This design was run with a modified .lib file in place of the original IHP SG13G2 PDK's. Gate delays, capacitances and power were changed (see the excerpt below), so these are not the results of the original IHP SG13G2. The PDK's .lef, .gds and wire RC files are unchanged.

--- src/rtl/sad_best_match.sv ---
// sad_best_match: tracks the minimum SAD over one full-search window of
// (2*RANGE+1)^2 candidates delivered in raster order. It reports the winning
// SAD and the winner's signed motion vector once per search.
module sad_best_match #(
    parameter int RANGE = 8,
    parameter int MV_W  = 6,
    parameter int SAD_W = 16
) (
    input  logic             clk,
    input  logic             rstn,
    input  logic             start,
    input  logic [SAD_W-1:0] sad,
    input  logic             sad_val,
    output logic             busy,
    output logic             done,
    output logic [SAD_W-1:0] best_sad,
    output logic [MV_W-1:0]  best_mv_x,
    output logic [MV_W-1:0]  best_mv_y,
    output logic             stray_err
);

    localparam int W     = 2 * RANGE + 1;
    localparam int NCAND = W * W;
    localparam int CNT_W = $clog2(NCAND);
    localparam int POS_W = $clog2(W);

    typedef enum logic [1:0] {
        S_IDLE   = 2'd0,
        S_SEARCH = 2'd1,
        S_DONE   = 2'd2
    } state_t;

    state_t             state_q, state_d;
    logic [POS_W-1:0]   col_q, col_d;
    logic [POS_W-1:0]   row_q, row_d;
    logic [CNT_W-1:0]   cand_cnt_q, cand_cnt_d;
    logic               first_q, first_d;
    logic [SAD_W-1:0]   work_sad_q, work_sad_d;
    logic [POS_W-1:0]   win_col_q, win_col_d;
    logic [POS_W-1:0]   win_row_q, win_row_d;
    logic [SAD_W-1:0]   best_sad_q, best_sad_d;
    logic [MV_W-1:0]    best_mv_x_q, best_mv_x_d;
    logic [MV_W-1:0]    best_mv_y_q, best_mv_y_d;
    logic               stray_err_q, stray_err_d;

    logic               take;
    logic               last_cand;

    // Next-state, candidate compare and result capture.
    always_comb begin
        state_d     = state_q;
        col_d       = col_q;
        row_d       = row_q;
        cand_cnt_d  = cand_cnt_q;
        first_d     = first_q;
        work_sad_d  = work_sad_q;
        win_col_d   = win_col_q;
        win_row_d   = win_row_q;
        best_sad_d  = best_sad_q;
        best_mv_x_d = best_mv_x_q;
        best_mv_y_d = best_mv_y_q;
        stray_err_d = stray_err_q;

        take      = first_q || (sad < work_sad_q);
        last_cand = (cand_cnt_q == CNT_W'(NCAND - 1));

        case (state_q)
            S_IDLE: begin
                if (sad_val) begin
                    stray_err_d = 1'b1;
                end
                // An accepted start clears the sticky error even if a stray
                // sad_val arrives in the same cycle.
                if (start) begin
                    state_d     = S_SEARCH;
                    col_d       = '0;
                    row_d       = '0;
                    cand_cnt_d  = '0;
                    first_d     = 1'b1;
                    stray_err_d = 1'b0;
                end
            end

            S_SEARCH: begin
                if (sad_val) begin
                    if (take) begin
                        work_sad_d = sad;
                        win_col_d  = col_q;
                        win_row_d  = row_q;
                    end
                    first_d    = 1'b0;
                    cand_cnt_d = cand_cnt_q + CNT_W'(1);
                    if (col_q == POS_W'(W - 1)) begin
                        col_d = '0;
                        row_d = row_q + POS_W'(1);
                    end else begin
                        col_d = col_q + POS_W'(1);
                    end
                    // The result registers load on the same edge as the final
                    // compare so that best_* are already valid while done is
                    // high in the single DONE cycle.
                    if (last_cand) begin
                        state_d     = S_DONE;
                        best_sad_d  = work_sad_d;
                        best_mv_x_d = MV_W'(win_col_d) - MV_W'(RANGE);
                        best_mv_y_d = MV_W'(win_row_d) - MV_W'(RANGE);
                    end
                end
            end

            S_DONE: begin
                if (sad_val) begin
                    stray_err_d = 1'b1;
                end
                state_d = S_IDLE;
            end

            default: begin
                state_d = S_IDLE;
            end
        endcase
    end

    // State and datapath registers with asynchronous active-low reset.
    always_ff @(posedge clk or negedge rstn) begin
        if (!rstn) begin
            state_q     <= S_IDLE;
            col_q       <= '0;
            row_q       <= '0;
            cand_cnt_q  <= '0;
            first_q     <= 1'b0;
            work_sad_q  <= '0;
            win_col_q   <= '0;
            win_row_q   <= '0;
            best_sad_q  <= '0;
            best_mv_x_q <= '0;
            best_mv_y_q <= '0;
            stray_err_q <= 1'b0;
        end else begin
            state_q     <= state_d;
            col_q       <= col_d;
            row_q       <= row_d;
            cand_cnt_q  <= cand_cnt_d;
            first_q     <= first_d;
            work_sad_q  <= work_sad_d;
            win_col_q   <= win_col_d;
            win_row_q   <= win_row_d;
            best_sad_q  <= best_sad_d;
            best_mv_x_q <= best_mv_x_d;
            best_mv_y_q <= best_mv_y_d;
            stray_err_q <= stray_err_d;
        end
    end

    assign busy      = (state_q != S_IDLE);
    assign done      = (state_q == S_DONE);
    assign best_sad  = best_sad_q;
    assign best_mv_x = best_mv_x_q;
    assign best_mv_y = best_mv_y_q;
    assign stray_err = stray_err_q;

endmodule

--- config.mk ---
export PLATFORM = ihp-sg13g2
export DESIGN_NAME = sad_best_match
export DESIGN_NICKNAME = d
export VERILOG_FILES = /design/src/rtl/sad_best_match.sv
export SDC_FILE = /design/constraint.sdc
export NUM_CORES = 1
export LEC_CHECK = 0
export BUFFER_PORTS_ARGS = -buffer_cell sg13g2_buf_4
export CORE_UTILIZATION = 52
export DETAILED_ROUTE_END_ITERATION = 8
export GPL_TIMING_DRIVEN = 1
export LIB_FILES = /design/modified/sg13g2_stdcell_typ_1p20V_25C.lib
export PLACE_DENSITY = 0.84
export SYNTH_ARGS = -nofsm -noshare
export SYNTH_HDL_FRONTEND = slang
export SYNTH_SLANG_ARGS = --single-unit
export TNS_END_PERCENT = 30
--- constraint.sdc ---
create_clock -name clk -period 1.4 [get_ports clk]
set_input_delay 0.21 -clock clk [delete_from_list [all_inputs] [get_ports clk]]
set_output_delay 0.21 -clock clk [all_outputs]
set_load 0.02 [all_outputs]
--- ihp-sg13g2_excerpts/config.mk ---
# From ihp-sg13g2/config.mk (excerpt)
# The design's config.mk overrides what is set with ?=.
export DONT_USE_CELLS += \
sg13g2_lgcp_1 \
sg13g2_sighold \
sg13g2_slgcp_1 \
sg13g2_dfrbp_2
export MIN_ROUTING_LAYER    ?= Metal2
export MAX_ROUTING_LAYER    ?= Metal5
--- ihp-sg13g2_excerpts/tech.lef ---
# From ihp-sg13g2/lef/sg13g2_tech.lef (excerpt)
LAYER Metal2
  TYPE ROUTING ;
  DIRECTION VERTICAL ;
  PITCH 0.48 ;
  WIDTH 0.20 ;
END Metal2
LAYER Metal3
  TYPE ROUTING ;
  DIRECTION HORIZONTAL ;
  PITCH 0.42 ;
  WIDTH 0.20 ;
END Metal3
LAYER Metal4
  TYPE ROUTING ;
  DIRECTION VERTICAL ;
  PITCH 0.48 ;
  WIDTH 0.20 ;
END Metal4
LAYER Metal5
  TYPE ROUTING ;
  DIRECTION HORIZONTAL ;
  PITCH 0.42 ;
  WIDTH 0.20 ;
END Metal5
# From ihp-sg13g2/lef/sg13g2_stdcell.lef (excerpt)
SITE CoreSite
  CLASS CORE ;
  SIZE 0.48 BY 3.78 ;
END CoreSite
--- ihp-sg13g2_excerpts/setRC.tcl ---
# From ihp-sg13g2/setRC.tcl (excerpt)
# kohm/um and pF/um, for estimates until the routed wires are extracted.
set_layer_rc -layer Metal2 -resistance 2.53519E-03 -capacitance 1.69121E-04
set_layer_rc -layer Metal3 -resistance 1.54329E-03 -capacitance 1.82832E-04
set_layer_rc -layer Metal4 -resistance 6.31424E-04 -capacitance 1.66454E-04
set_layer_rc -layer Metal5 -resistance 6.84051E-04 -capacitance 8.57431E-05
set_wire_rc -signal -resistance 2.07259E-03 -capacitance 1.73072E-04
set_wire_rc -clock -resistance 2.48603E-03 -capacitance 1.44812E-04
--- ihp-sg13g2_excerpts/modified/cells.lib ---
/* modified .lib: these are not the original PDK's values */
/* Excerpt of the modified library that the flow read. It holds, for a selection of cell families,
   the type with the most total area after synthesis (run 1). It also covers part of the worst setup
   path after layout (run 1). Some of that path's arcs have their delay table, with only the index
   points near the path's slews and loads. Where several tables fit an arc's edges, the slowest sets
   its delay; tables that set no delay on this path are left out. Further tables are examples, with
   their first few index points only. Everything else is left out. */
/* /design/modified/sg13g2_stdcell_typ_1p20V_25C.lib (modified) */
library (sg13g2_stdcell_typ_1p20V_25C) {
  delay_model : table_lookup;
  capacitive_load_unit (1,pf);
  leakage_power_unit : "1pW";
  time_unit : "1ns";
  voltage_unit : "1V";
  input_threshold_pct_fall : 50;
  input_threshold_pct_rise : 50;
  nom_voltage : 1.2;
  output_threshold_pct_fall : 50;
  output_threshold_pct_rise : 50;
  slew_lower_threshold_pct_fall : 20;
  slew_lower_threshold_pct_rise : 20;
  slew_upper_threshold_pct_fall : 80;
  slew_upper_threshold_pct_rise : 80;
  power_lut_template (POWER_7x7ds1) {
    variable_1 : input_transition_time;
    variable_2 : total_output_net_capacitance;
  }
  lu_table_template (TIMING_DELAY_7x7ds1) {
    variable_1 : input_net_transition;
    variable_2 : total_output_net_capacitance;
  }
  power_lut_template (passive_POWER_7x1ds1) {
    variable_1 : input_transition_time;
  }
  cell (sg13g2_a21o_1) {
    area : 12.7008;
    cell_leakage_power : 137.718;
    pin (X) {
      direction : "output";
      function : "((A1*A2)+B1)";
    }
    pin (A1) {
      direction : "input";
      capacitance : 0.00304369;
      rise_capacitance : 0.00303518;
      fall_capacitance : 0.00305221;
    }
    pin (A2) {
      direction : "input";
      capacitance : 0.00314422;
      rise_capacitance : 0.00319356;
      fall_capacitance : 0.00309487;
    }
    pin (B1) {
      direction : "input";
      capacitance : 0.00294743;
      rise_capacitance : 0.00301948;
      fall_capacitance : 0.00287539;
    }
  }
  cell (sg13g2_a221oi_1) {
    area : 14.5152;
    pin (Y) {
      direction : "output";
      function : "!((A1*A2)+(B1*B2)+C1)";
      timing () {
        related_pin : "B1";
        timing_sense : negative_unate;
        timing_type : combinational;
        when : "(A1 * !A2 * B2 * !C1)";
        cell_fall (TIMING_DELAY_7x7ds1) {
          index_1 ("0.0186, 0.0966, 0.174");
          index_2 ("0.001, 0.0234");
          values ( \
            "0.0447847, 0.137732", \
            "0.0756905, 0.17921", \
            "0.0953637, 0.215816" \
          );
        }
      }
    }
    pin (A1) {
      direction : "input";
      capacitance : 0.00332254;
      rise_capacitance : 0.0032942;
      fall_capacitance : 0.00335087;
    }
    pin (A2) {
      direction : "input";
      capacitance : 0.00336277;
      rise_capacitance : 0.00341685;
      fall_capacitance : 0.00330869;
    }
    pin (B1) {
      direction : "input";
      capacitance : 0.00327547;
      rise_capacitance : 0.00326616;
      fall_capacitance : 0.00328479;
    }
    pin (B2) {
      direction : "input";
      capacitance : 0.00338306;
      rise_capacitance : 0.00345548;
      fall_capacitance : 0.00331065;
    }
    pin (C1) {
      direction : "input";
      capacitance : 0.00319861;
      rise_capacitance : 0.00328537;
      fall_capacitance : 0.00311184;
    }
  }
  cell (sg13g2_and2_1) {
    area : 9.072;
    cell_leakage_power : 79.8138;
    pin (X) {
      direction : "output";
      function : "(A*B)";
      timing () {
        related_pin : "A";
        timing_sense : positive_unate;
        timing_type : combinational;
        cell_rise (TIMING_DELAY_7x7ds1) {
          index_1 ("0.0186, 0.0966, 0.174");
          index_2 ("0.001, 0.0234, 0.039");
          values ( \
            "0.0570158, 0.116171, 0.153755", \
            "0.084699, 0.144691, 0.18221", \
            "0.102865, 0.163568, 0.201281" \
          );
        }
      }
    }
    pin (A) {
      direction : "input";
      capacitance : 0.00292394;
      rise_capacitance : 0.00292603;
      fall_capacitance : 0.00292185;
    }
    pin (B) {
      direction : "input";
      capacitance : 0.00291654;
      rise_capacitance : 0.00297792;
      fall_capacitance : 0.00285515;
    }
  }
  cell (sg13g2_buf_2) {
    area : 9.072;
    pin (X) {
      direction : "output";
      function : "A";
      timing () {
        related_pin : "A";
        timing_sense : positive_unate;
        timing_type : combinational;
        cell_rise (TIMING_DELAY_7x7ds1) {
          index_1 ("0.174, 0.3294");
          index_2 ("0.001, 0.0468");
          values ( \
            "0.153053, 0.247558", \
            "0.19863, 0.298632" \
          );
        }
      }
    }
    pin (A) {
      direction : "input";
      capacitance : 0.00309073;
      rise_capacitance : 0.00314234;
      fall_capacitance : 0.00303911;
    }
  }
  cell (sg13g2_buf_8) {
    area : 23.5872;
    cell_leakage_power : 491.81;
    pin (X) {
      direction : "output";
      function : "A";
    }
    pin (A) {
      direction : "input";
      capacitance : 0.0101076;
      rise_capacitance : 0.0102764;
      fall_capacitance : 0.00993881;
    }
  }
  cell (sg13g2_dfrbpq_1) {
    area : 48.9888;
    cell_leakage_power : 464.57;
    pin (Q) {
      direction : "output";
      function : "IQ";
      timing () {
        related_pin : "CLK";
        timing_sense : non_unate;
        timing_type : rising_edge;
        cell_rise (TIMING_DELAY_7x7ds1) {
          index_1 ("0.0186, 0.0966");
          index_2 ("0.001, 0.0234, 0.039");
          values ( \
            "0.162564, 0.230418, 0.275467", \
            "0.201638, 0.27009, 0.315259" \
          );
        }
      }
    }
    pin (CLK) {
      direction : "input";
      capacitance : 0.00274198;
      rise_capacitance : 0.00293966;
      fall_capacitance : 0.00251136;
      internal_power () {
        rise_power (passive_POWER_7x1ds1) {
          index_1 ("0.0186, 0.0966, 0.174");
          values ( \
            "0.00905838, 0.00874161, 0.00876326" \
          );
        }
      }
    }
    pin (D) {
      direction : "input";
      capacitance : 0.00140542;
      rise_capacitance : 0.00139543;
      fall_capacitance : 0.00141542;
    }
    pin (RESET_B) {
      direction : "input";
      capacitance : 0.00503579;
      rise_capacitance : 0.00504562;
      fall_capacitance : 0.0050276;
    }
    ff (IQ,IQN) {
      clear : "RESET_B'";
      clocked_on : "CLK";
      next_state : "D";
    }
  }
  cell (sg13g2_inv_1) {
    area : 5.4432;
    cell_leakage_power : 30.8716;
    pin (Y) {
      direction : "output";
      function : "!(A)";
      timing () {
        related_pin : "A";
        timing_sense : negative_unate;
        timing_type : combinational;
        cell_rise (TIMING_DELAY_7x7ds1) {
          index_1 ("0.0186, 0.0966");
          index_2 ("0.001, 0.0234");
          values ( \
            "0.0176856, 0.0730113", \
            "0.0342567, 0.109546" \
          );
        }
      }
    }
    pin (A) {
      direction : "input";
      capacitance : 0.00332624;
      rise_capacitance : 0.00338627;
      fall_capacitance : 0.00326622;
    }
  }
  cell (sg13g2_mux2_1) {
    area : 18.144;
    cell_leakage_power : 125.633;
    pin (X) {
      direction : "output";
      function : "(!S*A0)+(S*A1)";
      timing () {
        related_pin : "S";
        timing_sense : negative_unate;
        timing_type : combinational;
        when : "(A0 * !A1)";
        cell_fall (TIMING_DELAY_7x7ds1) {
          index_1 ("0.0186, 0.0966, 0.174");
          index_2 ("0.001, 0.0234");
          values ( \
            "0.1095, 0.1617", \
            "0.135874, 0.188018", \
            "0.15268, 0.204731" \
          );
        }
      }
      internal_power () {
        related_pin : "S";
        rise_power (POWER_7x7ds1) {
          index_1 ("0.0186, 0.0966");
          index_2 ("0.001, 0.0234");
          values ( \
            "0.00680758, 0.00709303", \
            "0.00673907, 0.00701005" \
          );
        }
      }
    }
    pin (A0) {
      direction : "input";
      capacitance : 0.00300299;
      rise_capacitance : 0.00304885;
      fall_capacitance : 0.00295713;
    }
    pin (A1) {
      direction : "input";
      capacitance : 0.00311538;
      rise_capacitance : 0.00316105;
      fall_capacitance : 0.00306971;
    }
    pin (S) {
      direction : "input";
      capacitance : 0.00545433;
      rise_capacitance : 0.00550432;
      fall_capacitance : 0.00540435;
    }
  }
  cell (sg13g2_nand2_1) {
    area : 7.2576;
    cell_leakage_power : 38.1854;
    pin (Y) {
      direction : "output";
      function : "!(A*B)";
      timing () {
        related_pin : "A";
        timing_sense : negative_unate;
        timing_type : combinational;
        cell_rise (TIMING_DELAY_7x7ds1) {
          index_1 ("0.0186, 0.0966, 0.174");
          index_2 ("0.001, 0.0234, 0.039");
          values ( \
            "0.0190831, 0.0729627, 0.109281", \
            "0.0367127, 0.108791, 0.146404", \
            "0.0455106, 0.137179, 0.179285" \
          );
        }
      }
    }
    pin (A) {
      direction : "input";
      capacitance : 0.00253962;
      rise_capacitance : 0.00257632;
      fall_capacitance : 0.00250291;
    }
    pin (B) {
      direction : "input";
      capacitance : 0.00262075;
      rise_capacitance : 0.00272451;
      fall_capacitance : 0.00251698;
    }
  }
  cell (sg13g2_nor2_1) {
    area : 7.2576;
    cell_leakage_power : 73.8019;
    pin (Y) {
      direction : "output";
      function : "!(A+B)";
    }
    pin (A) {
      direction : "input";
      capacitance : 0.00240214;
      rise_capacitance : 0.00237962;
      fall_capacitance : 0.00242465;
    }
    pin (B) {
      direction : "input";
      capacitance : 0.00230606;
      rise_capacitance : 0.00236429;
      fall_capacitance : 0.00224782;
    }
  }
  cell (sg13g2_nor2b_2) {
    area : 12.7008;
    pin (Y) {
      direction : "output";
      function : "!(A+!B_N)";
      timing () {
        related_pin : "B_N";
        timing_sense : positive_unate;
        timing_type : combinational;
        cell_rise (TIMING_DELAY_7x7ds1) {
          index_1 ("0.0186, 0.0966, 0.174");
          index_2 ("0.001, 0.0468");
          values ( \
            "0.0981966, 0.267478", \
            "0.14573, 0.315159", \
            "0.177288, 0.347708" \
          );
        }
      }
    }
    pin (A) {
      direction : "input";
      capacitance : 0.0044806;
      rise_capacitance : 0.0046041;
      fall_capacitance : 0.00435711;
    }
    pin (B_N) {
      direction : "input";
      capacitance : 0.00211757;
      rise_capacitance : 0.00215277;
      fall_capacitance : 0.00208238;
    }
  }
  cell (sg13g2_o21ai_1) {
    area : 9.072;
    cell_leakage_power : 59.5208;
    pin (Y) {
      direction : "output";
      function : "!((A1+A2)*B1)";
      timing () {
        related_pin : "A2";
        timing_sense : negative_unate;
        timing_type : combinational;
        cell_fall (TIMING_DELAY_7x7ds1) {
          index_1 ("0.0966, 0.174, 0.3294");
          index_2 ("0.001, 0.0234");
          values ( \
            "0.0431703, 0.116431", \
            "0.0519372, 0.13638", \
            "0.0623082, 0.168504" \
          );
        }
      }
    }
    pin (A1) {
      direction : "input";
      capacitance : 0.0034727;
      rise_capacitance : 0.00356811;
      fall_capacitance : 0.00337729;
    }
    pin (A2) {
      direction : "input";
      capacitance : 0.00344082;
      rise_capacitance : 0.00363337;
      fall_capacitance : 0.00324827;
    }
    pin (B1) {
      direction : "input";
      capacitance : 0.00330592;
      rise_capacitance : 0.00339861;
      fall_capacitance : 0.00321323;
    }
  }
  cell (sg13g2_or3_1) {
    area : 12.7008;
    cell_leakage_power : 117.046;
    pin (X) {
      direction : "output";
      function : "(A+B+C)";
      timing () {
        related_pin : "A";
        timing_sense : positive_unate;
        timing_type : combinational;
        cell_rise (TIMING_DELAY_7x7ds1) {
          index_1 ("0.0186, 0.0966, 0.174");
          index_2 ("0.001, 0.0234");
          values ( \
            "0.0677842, 0.138807", \
            "0.110714, 0.182151", \
            "0.139901, 0.212484" \
          );
        }
      }
    }
    pin (A) {
      direction : "input";
      capacitance : 0.00290554;
      rise_capacitance : 0.00291739;
      fall_capacitance : 0.0028937;
    }
    pin (B) {
      direction : "input";
      capacitance : 0.00283095;
      rise_capacitance : 0.00287211;
      fall_capacitance : 0.00278979;
    }
    pin (C) {
      direction : "input";
      capacitance : 0.00269145;
      rise_capacitance : 0.00279932;
      fall_capacitance : 0.00258359;
    }
  }
  cell (sg13g2_xor2_1) {
    area : 14.5152;
    cell_leakage_power : 110.89;
    pin (X) {
      direction : "output";
      function : "(A^B)";
      timing () {
        related_pin : "A";
        timing_sense : non_unate;
        timing_type : combinational;
        cell_rise (TIMING_DELAY_7x7ds1) {
          index_1 ("0.0186, 0.0966");
          index_2 ("0.001, 0.0234, 0.039");
          values ( \
            "0.04933, 0.16016, 0.236068", \
            "0.0733653, 0.187964, 0.264119" \
          );
        }
      }
      internal_power () {
        related_pin : "B";
        rise_power (POWER_7x7ds1) {
          index_1 ("0.0186, 0.0966, 0.174");
          index_2 ("0.001, 0.0234");
          values ( \
            "0.00504665, 0.00474929", \
            "0.00455174, 0.00451231", \
            "0.0044412, 0.00445624" \
          );
        }
      }
    }
    pin (A) {
      direction : "input";
      capacitance : 0.00517074;
      rise_capacitance : 0.00523229;
      fall_capacitance : 0.00510919;
    }
    pin (B) {
      direction : "input";
      capacitance : 0.00462205;
      rise_capacitance : 0.00469509;
      fall_capacitance : 0.00454901;
    }
  }
}
(results with the modified .lib)
---- Yosys cells after proc, flatten, opt, wreduce, memory -nomap -nowiden ----
Cells that the tools add are included.
storage, ports and cells
  bits in registers ....................... 77
  logic and storage cells ................. 63
cells by class
  reduce and logical (&&, ||, !) cells .... 10
  order comparisons ....................... 1
  multiplexer cells ....................... 27
  eq/ne operators ......................... 8
  add/subtract/negate cells ............... 5
operators by type and width
  cell                   number
  $mux W5                11
  $pmux W5 S2            2
  $mux W9                2
  $pmux W9 S2            1
  $lt A16 B16 Y1         1
  $mux W16               1
  $sub A5 B4 Y6 const B  2
  $add A5 B1 Y5 const B  2
  $add A9 B1 Y9 const B  1
  $eq A9 B9 Y1 const B   1
  $reduce_and A3 Y1      3
  $ne A2 B2 Y1 const B   4
  $mux W2                3
  $reduce_bool A2 Y1     3
  $eq A5 B5 Y1 const B   1
  $mux W1                4
  $pmux W1 S2            2
  $pmux W2 S2            1
  $reduce_and A4 Y1      1
  $eq A2 B1 Y1 const B   1
  $eq A2 B2 Y1 const B   1
  $logic_not A2 Y1       1
  $reduce_and A2 Y1      1
  $logic_or A1 B1 Y1     1

---- Longest topological paths before layout ----
Gate-level depths: netlist (run 1).
  word-level depth ........................ 6
  depth in mapped cells ................... 9
  gate-level depth less buffers ........... 7

---- Worst setup path after synthesis (run 1) ----
OpenSTA, ideal clock, no wires.
  path type ............................... reg-to-reg
  from .................................... register work_sad_q[0]
  to ...................................... register best_sad_q[3], in the netlist best_sad[3]
  slack ................................... -98 ps
  data required time ...................... 1276 ps
  library setup time ...................... 124 ps
  buffers on the path ..................... 2
  clock period less this slack ............ 1498 ps
  arrival time ............................ 1374 ps
  stages on the path, launching flop included .. 10
  path through ............................ dfrbpq_1 > nor2b_1 > a221oi_1 > a221oi_1 > o21ai_1 > a221oi_1 > buf_8 > buf_16 > mux2_1 > mux2_1
on the way
  longest elaborated chain between the ends .. 3
RTL lines
  element                 line  RTL
  start, declared         38    logic [SAD_W-1:0] work_sad_q, work_sad_d;
  start signal, assigned  145   work_sad_q <= work_sad_d;
  $lt A16 B16 Y1          64    take = first_q || (sad < work_sad_q);
  $logic_or A1 B1 Y1      64
  $mux W16                86    if (take) begin
  end signal, assigned    148   best_sad_q <= best_sad_d;
  end, declared           41    logic [SAD_W-1:0] best_sad_q, best_sad_d;
No other way between the ends.
A chain may end at the register's enable or synchronous reset.

---- Final worst setup path (run 1) ----
  from .................................... register work_sad_q[0]
  to ...................................... register best_mv_x_q[5], in the netlist best_mv_x[5]
on the way
  longest elaborated chain between the ends .. 6
RTL lines
  element               line  RTL
  $lt A16 B16 Y1        64
  $logic_or A1 B1 Y1    64
  $mux W5               86
  $mux W5               85    if (sad_val) begin
  $mux W5               67    case (state_q)
  $sub A5 B4 Y6         105   best_mv_x_d = MV_W'(win_col_d) - MV_W'(RANGE);
  end signal, assigned  149   best_mv_x_q <= best_mv_x_d;
  end, declared         42    logic [MV_W-1:0] best_mv_x_q, best_mv_x_d;
No other way between the ends. The select of a mux whose other input is x is not followed.

---- Use of the excerpt's cells after synthesis (run 1) ----
instances and area
  cell type         number  area (µm²)
  dfrbpq_1          77      3772.1
  mux2_1            75      1360.8
  xor2_1            12      174.2
  nor2_1            23      166.9
  nand2_1           20      145.2
  o21ai_1           12      108.9
  buf_8             4       94.3
  inv_1             15      81.6
  a21o_1            5       63.5
  a221oi_1          4       58.1
  or3_1             3       38.1
  and2_1            2       18.1
  buf_2             2       18.1
  nor2b_2           1       12.7
  other types (18)  75      867.1
  total             330     6979.8

---- Cell delays on the worst setup path of the routed design (run 1) ----
Loads are pin plus wire capacitance. Wire resistance can move a delay away from a plain table lookup.
start of the path
  path type ............................... reg-to-reg
  clock arrival at the launching flip-flop .. 0.4739 ns
arcs
  cell type  arc       transitions   wire delay to the input (ns)  input transition (ns)  fanout  load (pF)  cell delay (ns)  arrival at the output (ns)
  dfrbpq_1   CLK to Q  rise to rise  0.0000                        0.0459                 2       0.0079     0.1972           0.6711
  nor2b_2    B_N to Y  rise to rise  0.0001                        0.0438                 2       0.0123     0.1554           0.8266
  a221oi_1   B1 to Y   rise to fall  0.0002                        0.0839                 1       0.0038     0.0836           0.9104
  a221oi_1   B1 to Y   fall to rise  0.0000                        0.0748                 1       0.0106     0.1971           1.1075
  o21ai_1    A2 to Y   rise to fall  0.0002                        0.1892                 2       0.0116     0.0940           1.2017
  a221oi_1   A1 to Y   fall to rise  0.0002                        0.0656                 2       0.0102     0.2028           1.4047
  buf_2      A to X    rise to rise  0.0001                        0.1852                 5       0.0302     0.2166           1.6214
  buf_8      A to X    rise to rise  0.0003                        0.0966                 8       0.0623     0.1527           1.7744
  mux2_1     S to X    rise to fall  0.0008                        0.0588                 2       0.0091     0.1420           1.9172
  a21o_1     B1 to X   fall to fall  0.0000                        0.0408                 1       0.0091     0.1203           2.0376
at the end point
  arrival time ............................ 2.0377 ns
  data required time ...................... 1.7550 ns
  slack ................................... -0.2827 ns

(results with the modified .lib)
==> flow_summary.yaml, run 1 <==
outcome:
  status: "finished with violations"
  violations: "max-fanout violations, negative setup slack"
final_layout:
  drive_gt1_share_pct: 21.0
  fin_nets: 501
  layout_commonest_cell: "dfrbpq_1"
  syn2layout_area_growth_pct: 27.3
  final_cell_mix: "dfrbpq_1 (77), mux2_1 (75), buf_1 (59)"
  antenna_cells: 0
  finalInstanceArea_um2: 8890
sta:
  min_period_ns: 1.68
  holdWs_ns: 0.0247
  worst_slew_pin_slew_ns: 0.311
  fanout_violations: 1
  fmax_ghz: 0.594
  finalSetupViolCount: 54
  rsz0062_at_grt: "true"
  maxSlewHeadroom_pct: 87.6
  finalHoldViolCount: 0
  maxSlewViolCount: 0
  setup_slack_ns: -0.283
  timing.final.crit_share_pct: 120
  skew_ns: 0.00882
synth:
  ys_seq_area_share_pct: 54.0
  ys.flop_type: "dfrbpq_1"
  ys_seq_elements: 77
  synthesis.nets: 350
  syn_inst: 330
  synth.avg_cell_area_um2: 21.2
  synth_cell_types: 32
  synth.cell_area_um2: 6980
  yosysWarnings: 1
clock_tree:
  cts_max_path_buffers: 2
  cts_sinks: 77
  cts_root_buf: "buf_4"
  htreeDepth: 4
  cts_buffers: 17
  clkLatencyLatePin_ns: 0.48
  cts_tree: "built"
  clk_pin_slew_ns: 0.05
floorplanning:
  start_util_pct: 53.4
  dieArea_um2: 22800
  die-height_um: 151
  ios: 51
  die_w_um: 151
  rows: 30
  taps: 0
  core_area_um2: 13100
grt:
  grt.total_usage_pct: 7.83
  grt_max_degree: 17
  grt_pass1_vias: 3064
  grt_first_pass_wirelength_um: 19900
  use_metal2_pct: 21.3
  use_metal4_pct: 0
  use_metal3_pct: 11.2
  overflow: 0
  antenna_found_initial: 0
  top_usage_layer: "Metal2"
worst_setup_path:
  worstPathRequired_ns: 1.75
  startpoint_type: "flip-flop"
  arrival_ns: 2.04
  crit_type: "reg -> reg"
  r2r_cells: 9
  cp-end-kind: "flip-flop"
  critPathMaxFanout: 8
worst_hold_path:
  hp-class: "in -> reg"
  min_path_cells: 4
placement:
  dpl_cell_area_um2: 8150
  io_buffers: 50
  post-place-ws_ns: -0.309
  place.gp.congestion: 0.495
  hpwl_um: 9240
detailed_routing:
  via_per_inst: 6.13
  routed_wl_um: 12500
  vias: 2956
  drc: 0
  wire_per_inst_um: 26.0
  first_iter_violations: 295
  drtAntennaViolNets: 0
  dr.pass1.iters: 4
job:
  drv_cap: 0
power_and_ir_drop:
  ir_worst_vdd_mv: 7.42
  swShare_pct: 27.7
  netSwitchingPower_uw: 1690
  pwr-share-comb_pct: 27.9
  clockPowerShare_pct: 18.4
  power_density_nw_per_um2: 688
  p_leak_uw: 0.290
  sequentialPowerShare_pct: 53.7
  p_int_uw: 4420
## worst paths after layout
check	slack (ns)	start	end
hold reg to reg	0.28	best_mv_y[3]$_DFFE_PN0P_	best_mv_y[3]$_DFFE_PN0P_
min in group asynchronous	0.49	rstn	best_mv_x[0]$_DFFE_PN0P_
setup reg to reg	-0.28	work_sad_q[0]$_DFFE_PN0P_	best_mv_x[5]$_DFFE_PN0P_
hold / removal	0.02	sad_val	col_q[0]$_DFFE_PN0P_
setup / recovery	-0.28	work_sad_q[0]$_DFFE_PN0P_	best_mv_x[5]$_DFFE_PN0P_
max in group asynchronous	0.40	rstn	work_sad_q[7]$_DFFE_PN0P_
## stage by stage
step	setup TNS, ns	utilization [%]	instances	power (uW)
final	-13.22	68.0	482	6120
after global routing	-17.75	68.0	482	6430
after CTS	-11.68	67.1	475	6110
after detailed placement	-13.92	62.4	446	4850
after global placement	-11.95	62.4	446	4760
after floorplan	-1.17	-	330	4440
## Yosys cell counts (all sizes together), types with 6 or more instances
library cell | count | area share (%)
dfrbpq | 77 | 54
mux2 | 75 | 19
nor2 | 23 | 2.4
nand2 | 21 | 2.2
inv | 15 | 1.2
o21ai | 12 | 1.6
xor2 | 12 | 2.5
buf | 11 | 3.2
nand2b | 11 | 1.4
nor2b | 11 | 1.5
nor3 | 8 | 1.1
xnor2 | 8 | 1.7
a21oi | 7 | 0.91
nor4 | 6 | 1.2
## flip-flops by register name (all words and copies together) (netlist names)
signal / count
state_q: 2
work_sad_q: 16
first_q: 1
cand_cnt_q: 9
best_sad: 16
best_mv_y: 6
row_q: 5
win_row_q: 5
col_q: 5
stray_err: 1
win_col_q: 5
best_mv_x: 6
## what timing repair did
action | CTS | global route
setup buffers | 3 | 1
hold endpoints to repair | 7 | 6
gates resized for setup | 9 | 3
endpoints found under the setup margin | 54 | 57
hold buffers | 6 | 6
pin swaps | 0 | 1
## kinds of logic after synthesis
logic type | count (synthesis) | share of synthesized area (%)
DFF | 77 | 54.0
muxes | 75 | 19.5
and+or+nand+nor | 100 | 13.1
xor gates and xnor gates | 20 | 4.16
AOI/OAI and AO/OA | 32 | 4.83
buffers and inverters | 26 | 4.39
## power by group through the flow
stage / Sequential [uW] / Clock (uW) / Combinational (uW)
finish: 3290 / 1120 / 1710
global route: 3330 / 1230 / 1860
CTS: 3280 / 1150 / 1680
detailed placement: 3300 / 0 / 1550
global placement: 3280 / 0 / 1480
floorplan: 3270 / 0 / 1170
## layout make-up
| class | count | area (um2) |
|---|---|---|
| inverters | 15 | 81.6 |
| repair buffers | 143 | 1700 |
| flip-flops and latches | 77 | 3770 |
| multi-input cells | 227 | 2910 |
| fillers | 574 | 4180 |
| clock buffers | 20 | 419 |
## critical path, stage by stage, from the launching register on
cell	delay, ns
dfrbpq_1	0.20
nor2b_2	0.16
a221oi_1	0.08
a221oi_1	0.20
o21ai_1	0.09
a221oi_1	0.20
buf_2	0.22
buf_8	0.15
mux2_1	0.14
a21o_1	0.12
## layer usage
layer   wire length (um)  part of all wire (%)
Metal3              5120                    41
Metal4               389                   3.1
Metal5                 0                     0
Metal2              7010                    56
(Power assumes the default switching activity.)
==> inputs of run 2 (changes only) <==
--- a/config.mk
+++ b/config.mk
@@ -6,11 +6,15 @@
 export NUM_CORES = 1
 export LEC_CHECK = 0
 export BUFFER_PORTS_ARGS = -buffer_cell sg13g2_buf_4
-export CORE_UTILIZATION = 52
+export CELL_PAD_IN_SITES_DETAIL_PLACEMENT = 0
+export CELL_PAD_IN_SITES_GLOBAL_PLACEMENT = 1
+export CORE_ASPECT_RATIO = 0.75
+export CORE_MARGIN = 20
+export CORE_UTILIZATION = 43
 export DETAILED_ROUTE_END_ITERATION = 8
 export GPL_TIMING_DRIVEN = 1
 export LIB_FILES = /design/modified/sg13g2_stdcell_typ_1p20V_25C.lib
-export PLACE_DENSITY = 0.84
+export PLACE_DENSITY = 0.83
 export SYNTH_ARGS = -nofsm -noshare
 export SYNTH_HDL_FRONTEND = slang
 export SYNTH_SLANG_ARGS = --single-unit
(results with the modified .lib)
==> flow_summary.yaml, run 2 (synthesis gave the netlist of run 1 again) <==
outcome:
  status: "finished with violations"
  violations: "max-fanout violations, negative setup slack"
sta:
  maxSlewViolCount: 0
  min_period_ns: 1.68
  skew_ns: 0.00426
  finalHoldViolCount: 0
  timing.final.crit_share_pct: 120
  finalSetupViolCount: 54
  setup_slack_ns: -0.277
  fanout_violations: 1
  maxSlewHeadroom_pct: 89.8
  rsz0062_at_grt: "true"
  worst_slew_pin_slew_ns: 0.256
  fmax_ghz: 0.596
worst_setup_path:
  crit_type: "reg -> reg"
  critPathMaxFanout: 8
  r2r_end: "best_sad[15]$_DFFE_PN0P_"
  arrival_ns: 1.99
  crit_end: "best_sad[15]$_DFFE_PN0P_"
  cp-startpoint: "work_sad_q[0]$_DFFE_PN0P_"
  cp-end-kind: "flip-flop"
  worstPathRequired_ns: 1.71
  r2r_cells: 9
  reg2reg_from: "work_sad_q[0]$_DFFE_PN0P_"
  rrSetupSlack_ns: -0.28
  startpoint_type: "flip-flop"
final_layout:
  final_cell_mix: "dfrbpq_1 (76), mux2_1 (75), buf_1 (63)"
  fin_nets: 498
  nFillCells: 779
  syn2layout_area_growth_pct: 30.8
  stdcell_count: 479
  layout_commonest_cell: "dfrbpq_1"
  drive_gt1_share_pct: 21.3
  antenna_cells: 0
power_and_ir_drop:
  ir_worst_vdd_mv: 7.80
  p_leak_uw: 0.423
  power_density_nw_per_um2: 739
clock_tree:
  cts_max_path_buffers: 2
  cts_sinks: 77
  htreeDepth: 4
  cts_root_buf: "buf_8"
  cts_buffers: 17
  clkLatencyLatePin_ns: 0.43
  clk_pin_slew_ns: 0.04
  cts_tree: "built"
floorplanning:
  core_area_um2: 15500
  die-height_um: 150
  rows: 28
  start_util_pct: 44.9
  taps: 0
  die_w_um: 187
  ios: 51
  dieArea_um2: 28100
grt:
  antenna_found_initial: 0
  grt_max_degree: 17
  grt_first_pass_wirelength_um: 19400
  grt_pass1_vias: 3054
  overflow: 0
  grt.total_usage_pct: 6.13
detailed_routing:
  dr.pass1.iters: 4
  route.metal4.wl_um: 78
  routed_wl_um: 12200
  routed-wl-metal3_um: 6030
  via_per_inst: 5.82
  first_iter_violations: 135
  wire_per_inst_um: 25.4
  routedLengthmetal2_um: 6050
  vias: 2788
  drtAntennaViolNets: 0
  drc: 0
placement:
  dp.cells: 453
  place.gp.congestion: 0.502
  io_buffers: 50
  post-place-ws_ns: -0.331
  hpwl_um: 9340
worst_hold_path:
  hp-class: "in -> async"
job:
  drv_cap: 0
-- run 2: cell types whose count changed in the layout (fill, tap and decap cells not counted), sizes merged --
cell / change
buf: +6
dlygate4sd3: -9
-- run 2: worst min path at each step --
stage | slack (ns) | endpoint | depth (start not counted)
6_report | 0.05 | win_col_q[2]$_DFFE_PN0P_ | 1
5_1_grt | 0.03 | best_sad[2]$_DFFE_PN0P_ | 1
4_1_cts | 0.03 | best_sad[2]$_DFFE_PN0P_ | 1
3_5_place_dp | 0.27 | best_mv_y[3]$_DFFE_PN0P_ | 2
3_3_place_gp | 0.27 | best_mv_x[3]$_DFFE_PN0P_ | 2
2_1_floorplan | 0.29 | win_col_q[0]$_DFFE_PN0P_ | 1
-- run 2: report_power, final --
| part | switching [uW] | total [uW] | internal (uW) |
|---|---|---|---|
| clock | 767 | 1820 | 1050 |
| sequential | 268 | 3270 | 3000 |
| combinational | 795 | 1650 | 859 |
| total | 1830 | 6750 | 4910 |
-- run 2: worst max-delay path, stage by stage (launching register included) --
cell	delay [ns]
dfrbpq_2	0.20
nor2b_2	0.15
a221oi_1	0.09
a221oi_1	0.19
o21ai_1	0.09
a221oi_1	0.23
buf_2	0.22
buf_8	0.15
mux2_1	0.14
mux2_1	0.09
-- run 2: what timing repair did --
item / in CTS / in global routing
pin swaps: 0 / 1
hold endpoints to repair: 3 / 0
resized for setup: 1 / 2
hold buffers: 3 / 0
gates cloned: 0 / 0
setup buffers: 2 / 1
setup endpoints to repair: 54 / 56
-- run 2: layout make-up --
class,instances,area (um2),area share [%]
repair buffers,140,1590,17.4
clock buffers,20,777,8.51
multi-input cells,227,2910,31.9
inverters,15,81.6,0.894
flip-flops and latches,77,3770,41.3
-- run 2: routing by layer --
metal | track usage (%) | up-vias | share of wire (%)
Metal1 | - | 1511 | -
Metal3 | 11.1 | 22 | 50
Metal5 | 0 | - | 0
Metal2 | 13.7 | 1255 | 50
Metal4 | 0.0488 | 0 | 0.64
-- run 2: metrics by stage --
| step | setup TNS [ns] | instance area (um2) | hold WS [ns] | power, uW | util [%] |
|---|---|---|---|---|---|
| after detailed placement | -14.67 | 8270 | 0.270 | 4920 | 53.2 |
| after floorplan | -1.17 | 6980 | 0.285 | 4440 | - |
| final | -12.85 | 9130 | 0.0498 | 6750 | 58.7 |
| after global placement | -11.98 | 8270 | 0.265 | 4860 | 53.2 |
| after CTS | -13.69 | 9120 | 0.0349 | 6780 | 58.6 |
| after global routing | -18.57 | 9130 | 0.0310 | 7060 | 58.7 |
==> inputs of run 3 (changes only) <==
--- a/config.mk
+++ b/config.mk
@@ -6,7 +6,7 @@
 export NUM_CORES = 1
 export LEC_CHECK = 0
 export BUFFER_PORTS_ARGS = -buffer_cell sg13g2_buf_4
-export CELL_PAD_IN_SITES_DETAIL_PLACEMENT = 0
+export CELL_PAD_IN_SITES_DETAIL_PLACEMENT = 1
 export CELL_PAD_IN_SITES_GLOBAL_PLACEMENT = 1
 export CORE_ASPECT_RATIO = 0.75
 export CORE_MARGIN = 20
(results with the modified .lib)
==> flow_summary.yaml, run 3 (synthesis gave the netlist of run 1 again) <==
outcome:
  status: "finished with violations"
  violations: "max-fanout violations, negative setup slack"
placement:
  hpwl_um: 10500
  io_buffers: 50
  place.gp.congestion: 0.502
  dp.cells: 453
  dpl_cell_area_um2: 8270
sta:
  setup_slack_ns: -0.327
  rsz0062_at_grt: "true"
  finalHoldViolCount: 0
  maxSlewViolCount: 0
  worst_slew_pin_slew_ns: 0.263
  maxSlewHeadroom_pct: 89.5
  finalSetupViolCount: 54
  fanout_violations: 1
  skew_ns: 0.0196
  timing.final.crit_share_pct: 123
  min_period_ns: 1.73
  fmax_ghz: 0.579
detailed_routing:
  wire_per_inst_um: 31.0
  drc: 0
  drtAntennaViolNets: 0
  vias: 2990
  via_per_inst: 6.24
  first_iter_violations: 183
  routed_wl_um: 14900
  dr.pass1.iters: 4
worst_hold_path:
  hp-class: "in -> async"
clock_tree:
  cts_max_path_buffers: 2
  cts_tree: "built"
  cts_buffers: 17
  htreeDepth: 4
  clk_pin_slew_ns: 0.04
  clkLatencyLatePin_ns: 0.44
  cts_root_buf: "buf_8"
  cts_sinks: 77
final_layout:
  fin_nets: 498
  finalInstanceArea_um2: 9180
  multi_input_area_um2: 2920
  stdcell_count: 479
  final_cell_mix: "mux2_1 (75), dfrbpq_1 (75), buf_1 (59)"
  antenna_cells: 0
  syn2layout_area_growth_pct: 31.6
  drive_gt1_share_pct: 23.4
  regArea_um2: 3780
  nFillCells: 931
grt:
  overflow: 0
  antenna_found_initial: 0
  grt_pass1_vias: 3328
  grt.total_usage_pct: 7.40
  grt_max_degree: 17
  grt_first_pass_wirelength_um: 23000
power_and_ir_drop:
  p_int_uw: 4940
  p_leak_uw: 0.375
  sequentialPowerShare_pct: 47.7
  ir_worst_vdd_mv: 10.9
  clockPowerShare_pct: 26.6
  netSwitchingPower_uw: 1970
  swShare_pct: 28.5
  power_density_nw_per_um2: 753
  pwr-share-comb_pct: 25.7
worst_setup_path:
  r2r_cells: 10
  worstPathRequired_ns: 1.71
  startpoint_type: "flip-flop"
  r2r_end: "best_mv_x[1]$_DFFE_PN0P_"
  critPathMaxFanout: 8
  cp-end-kind: "flip-flop"
  arrival_ns: 2.04
  reg2reg_from: "work_sad_q[0]$_DFFE_PN0P_"
  rrSetupSlack_ns: -0.33
  crit_type: "reg -> reg"
floorplanning:
  rows: 28
  dieArea_um2: 28100
  ios: 51
  taps: 0
  die_w_um: 187
  die-height_um: 150
  start_util_pct: 44.9
  core_area_um2: 15500
job:
  drv_cap: 0
## run 3: cell types whose count changed in the layout (fill, tap and decap cells not counted)
cell	delta
a21oi_2	+1
buf_2	+2
nor2_2	+2
inv_2	+1
nand2_1	-1
nor2_1	-2
dfrbpq_1	-1
a21oi_1	-1
buf_8	+2
nand2_2	+1
dfrbpq_2	+1
buf_1	-4
inv_1	-1
## run 3: repair_timing
item / 4_1_cts / 5_1_grt
endpoints found under the setup margin: 54 / 64
endpoints found under the hold margin: 3 / 0
hold buffers: 3 / 0
pin swaps: 0 / 0
setup buffers: 2 / 1
gates resized for setup: 1 / 15
## run 3: layer usage
layer   routed length [um]  track usage (%)  up-vias
Metal4                 264                0        0
Metal5                   0                0        -
Metal2                8040             19.0     1428
Metal3                6540             11.4       47
Metal1                   -                -     1515
## run 3: worst max-delay path by stage
stage	from	to	slack, ns	cells after the start
after floorplan	work_sad_q[0]$_DFFE_PN0P_	best_sad[3]$_DFFE_PN0P_	-0.06	9
after global placement	sad[0]	best_mv_x[1]$_DFFE_PN0P_	-0.27	10
after detailed placement	sad[0]	best_sad[10]$_DFFE_PN0P_	-0.34	10
after CTS	work_sad_q[0]$_DFFE_PN0P_	best_mv_x[0]$_DFFE_PN0P_	-0.36	9
after global routing	work_sad_q[0]$_DFFE_PN0P_	best_sad[12]$_DFFE_PN0P_	-0.43	10
final	work_sad_q[0]$_DFFE_PN0P_	best_mv_x[1]$_DFFE_PN0P_	-0.33	10
## run 3: power by group through the flow
stage / combinational, uW / clock [uW] / sequential [uW]
2_1_floorplan: 1170 / 0 / 3270
3_3_place_gp: 1580 / 0 / 3280
3_5_place_dp: 1660 / 0 / 3310
4_1_cts: 1720 / 1860 / 3290
5_1_grt: 1930 / 1950 / 3340
6_report: 1780 / 1840 / 3300
## run 3: area by class of cell
type | count | share of cell area [%]
clock buffers | 20 | 8.46
flip-flops and latches | 77 | 41.1
inverters | 15 | 0.909
multi-input cells | 227 | 31.8
repair buffers | 140 | 17.7
## run 3: critical path: stages, from the launching register on
cell      delay [ns]
dfrbpq_2        0.20
nor2b_2         0.15
a221oi_1        0.08
a221oi_1        0.18
o21ai_1         0.11
a221oi_1        0.16
buf_2           0.18
buf_4           0.17
buf_8           0.14
mux2_1          0.14
mux2_1          0.09
## run 3: metrics by stage
stage	setup TNS [ns]	hold WS (ns)	utilization, %	total power [uW]	setup WS, ns
after floorplan	-1.17	0.285	-	4440	-0.0636
after global placement	-11.98	0.265	53.2	4860	-0.272
after detailed placement	-16.28	0.271	53.2	4970	-0.339
after CTS	-17.37	0.0227	58.6	6870	-0.363
after global routing	-20.02	0.0247	59.1	7220	-0.429
final	-14.00	0.0426	59.1	6920	-0.327
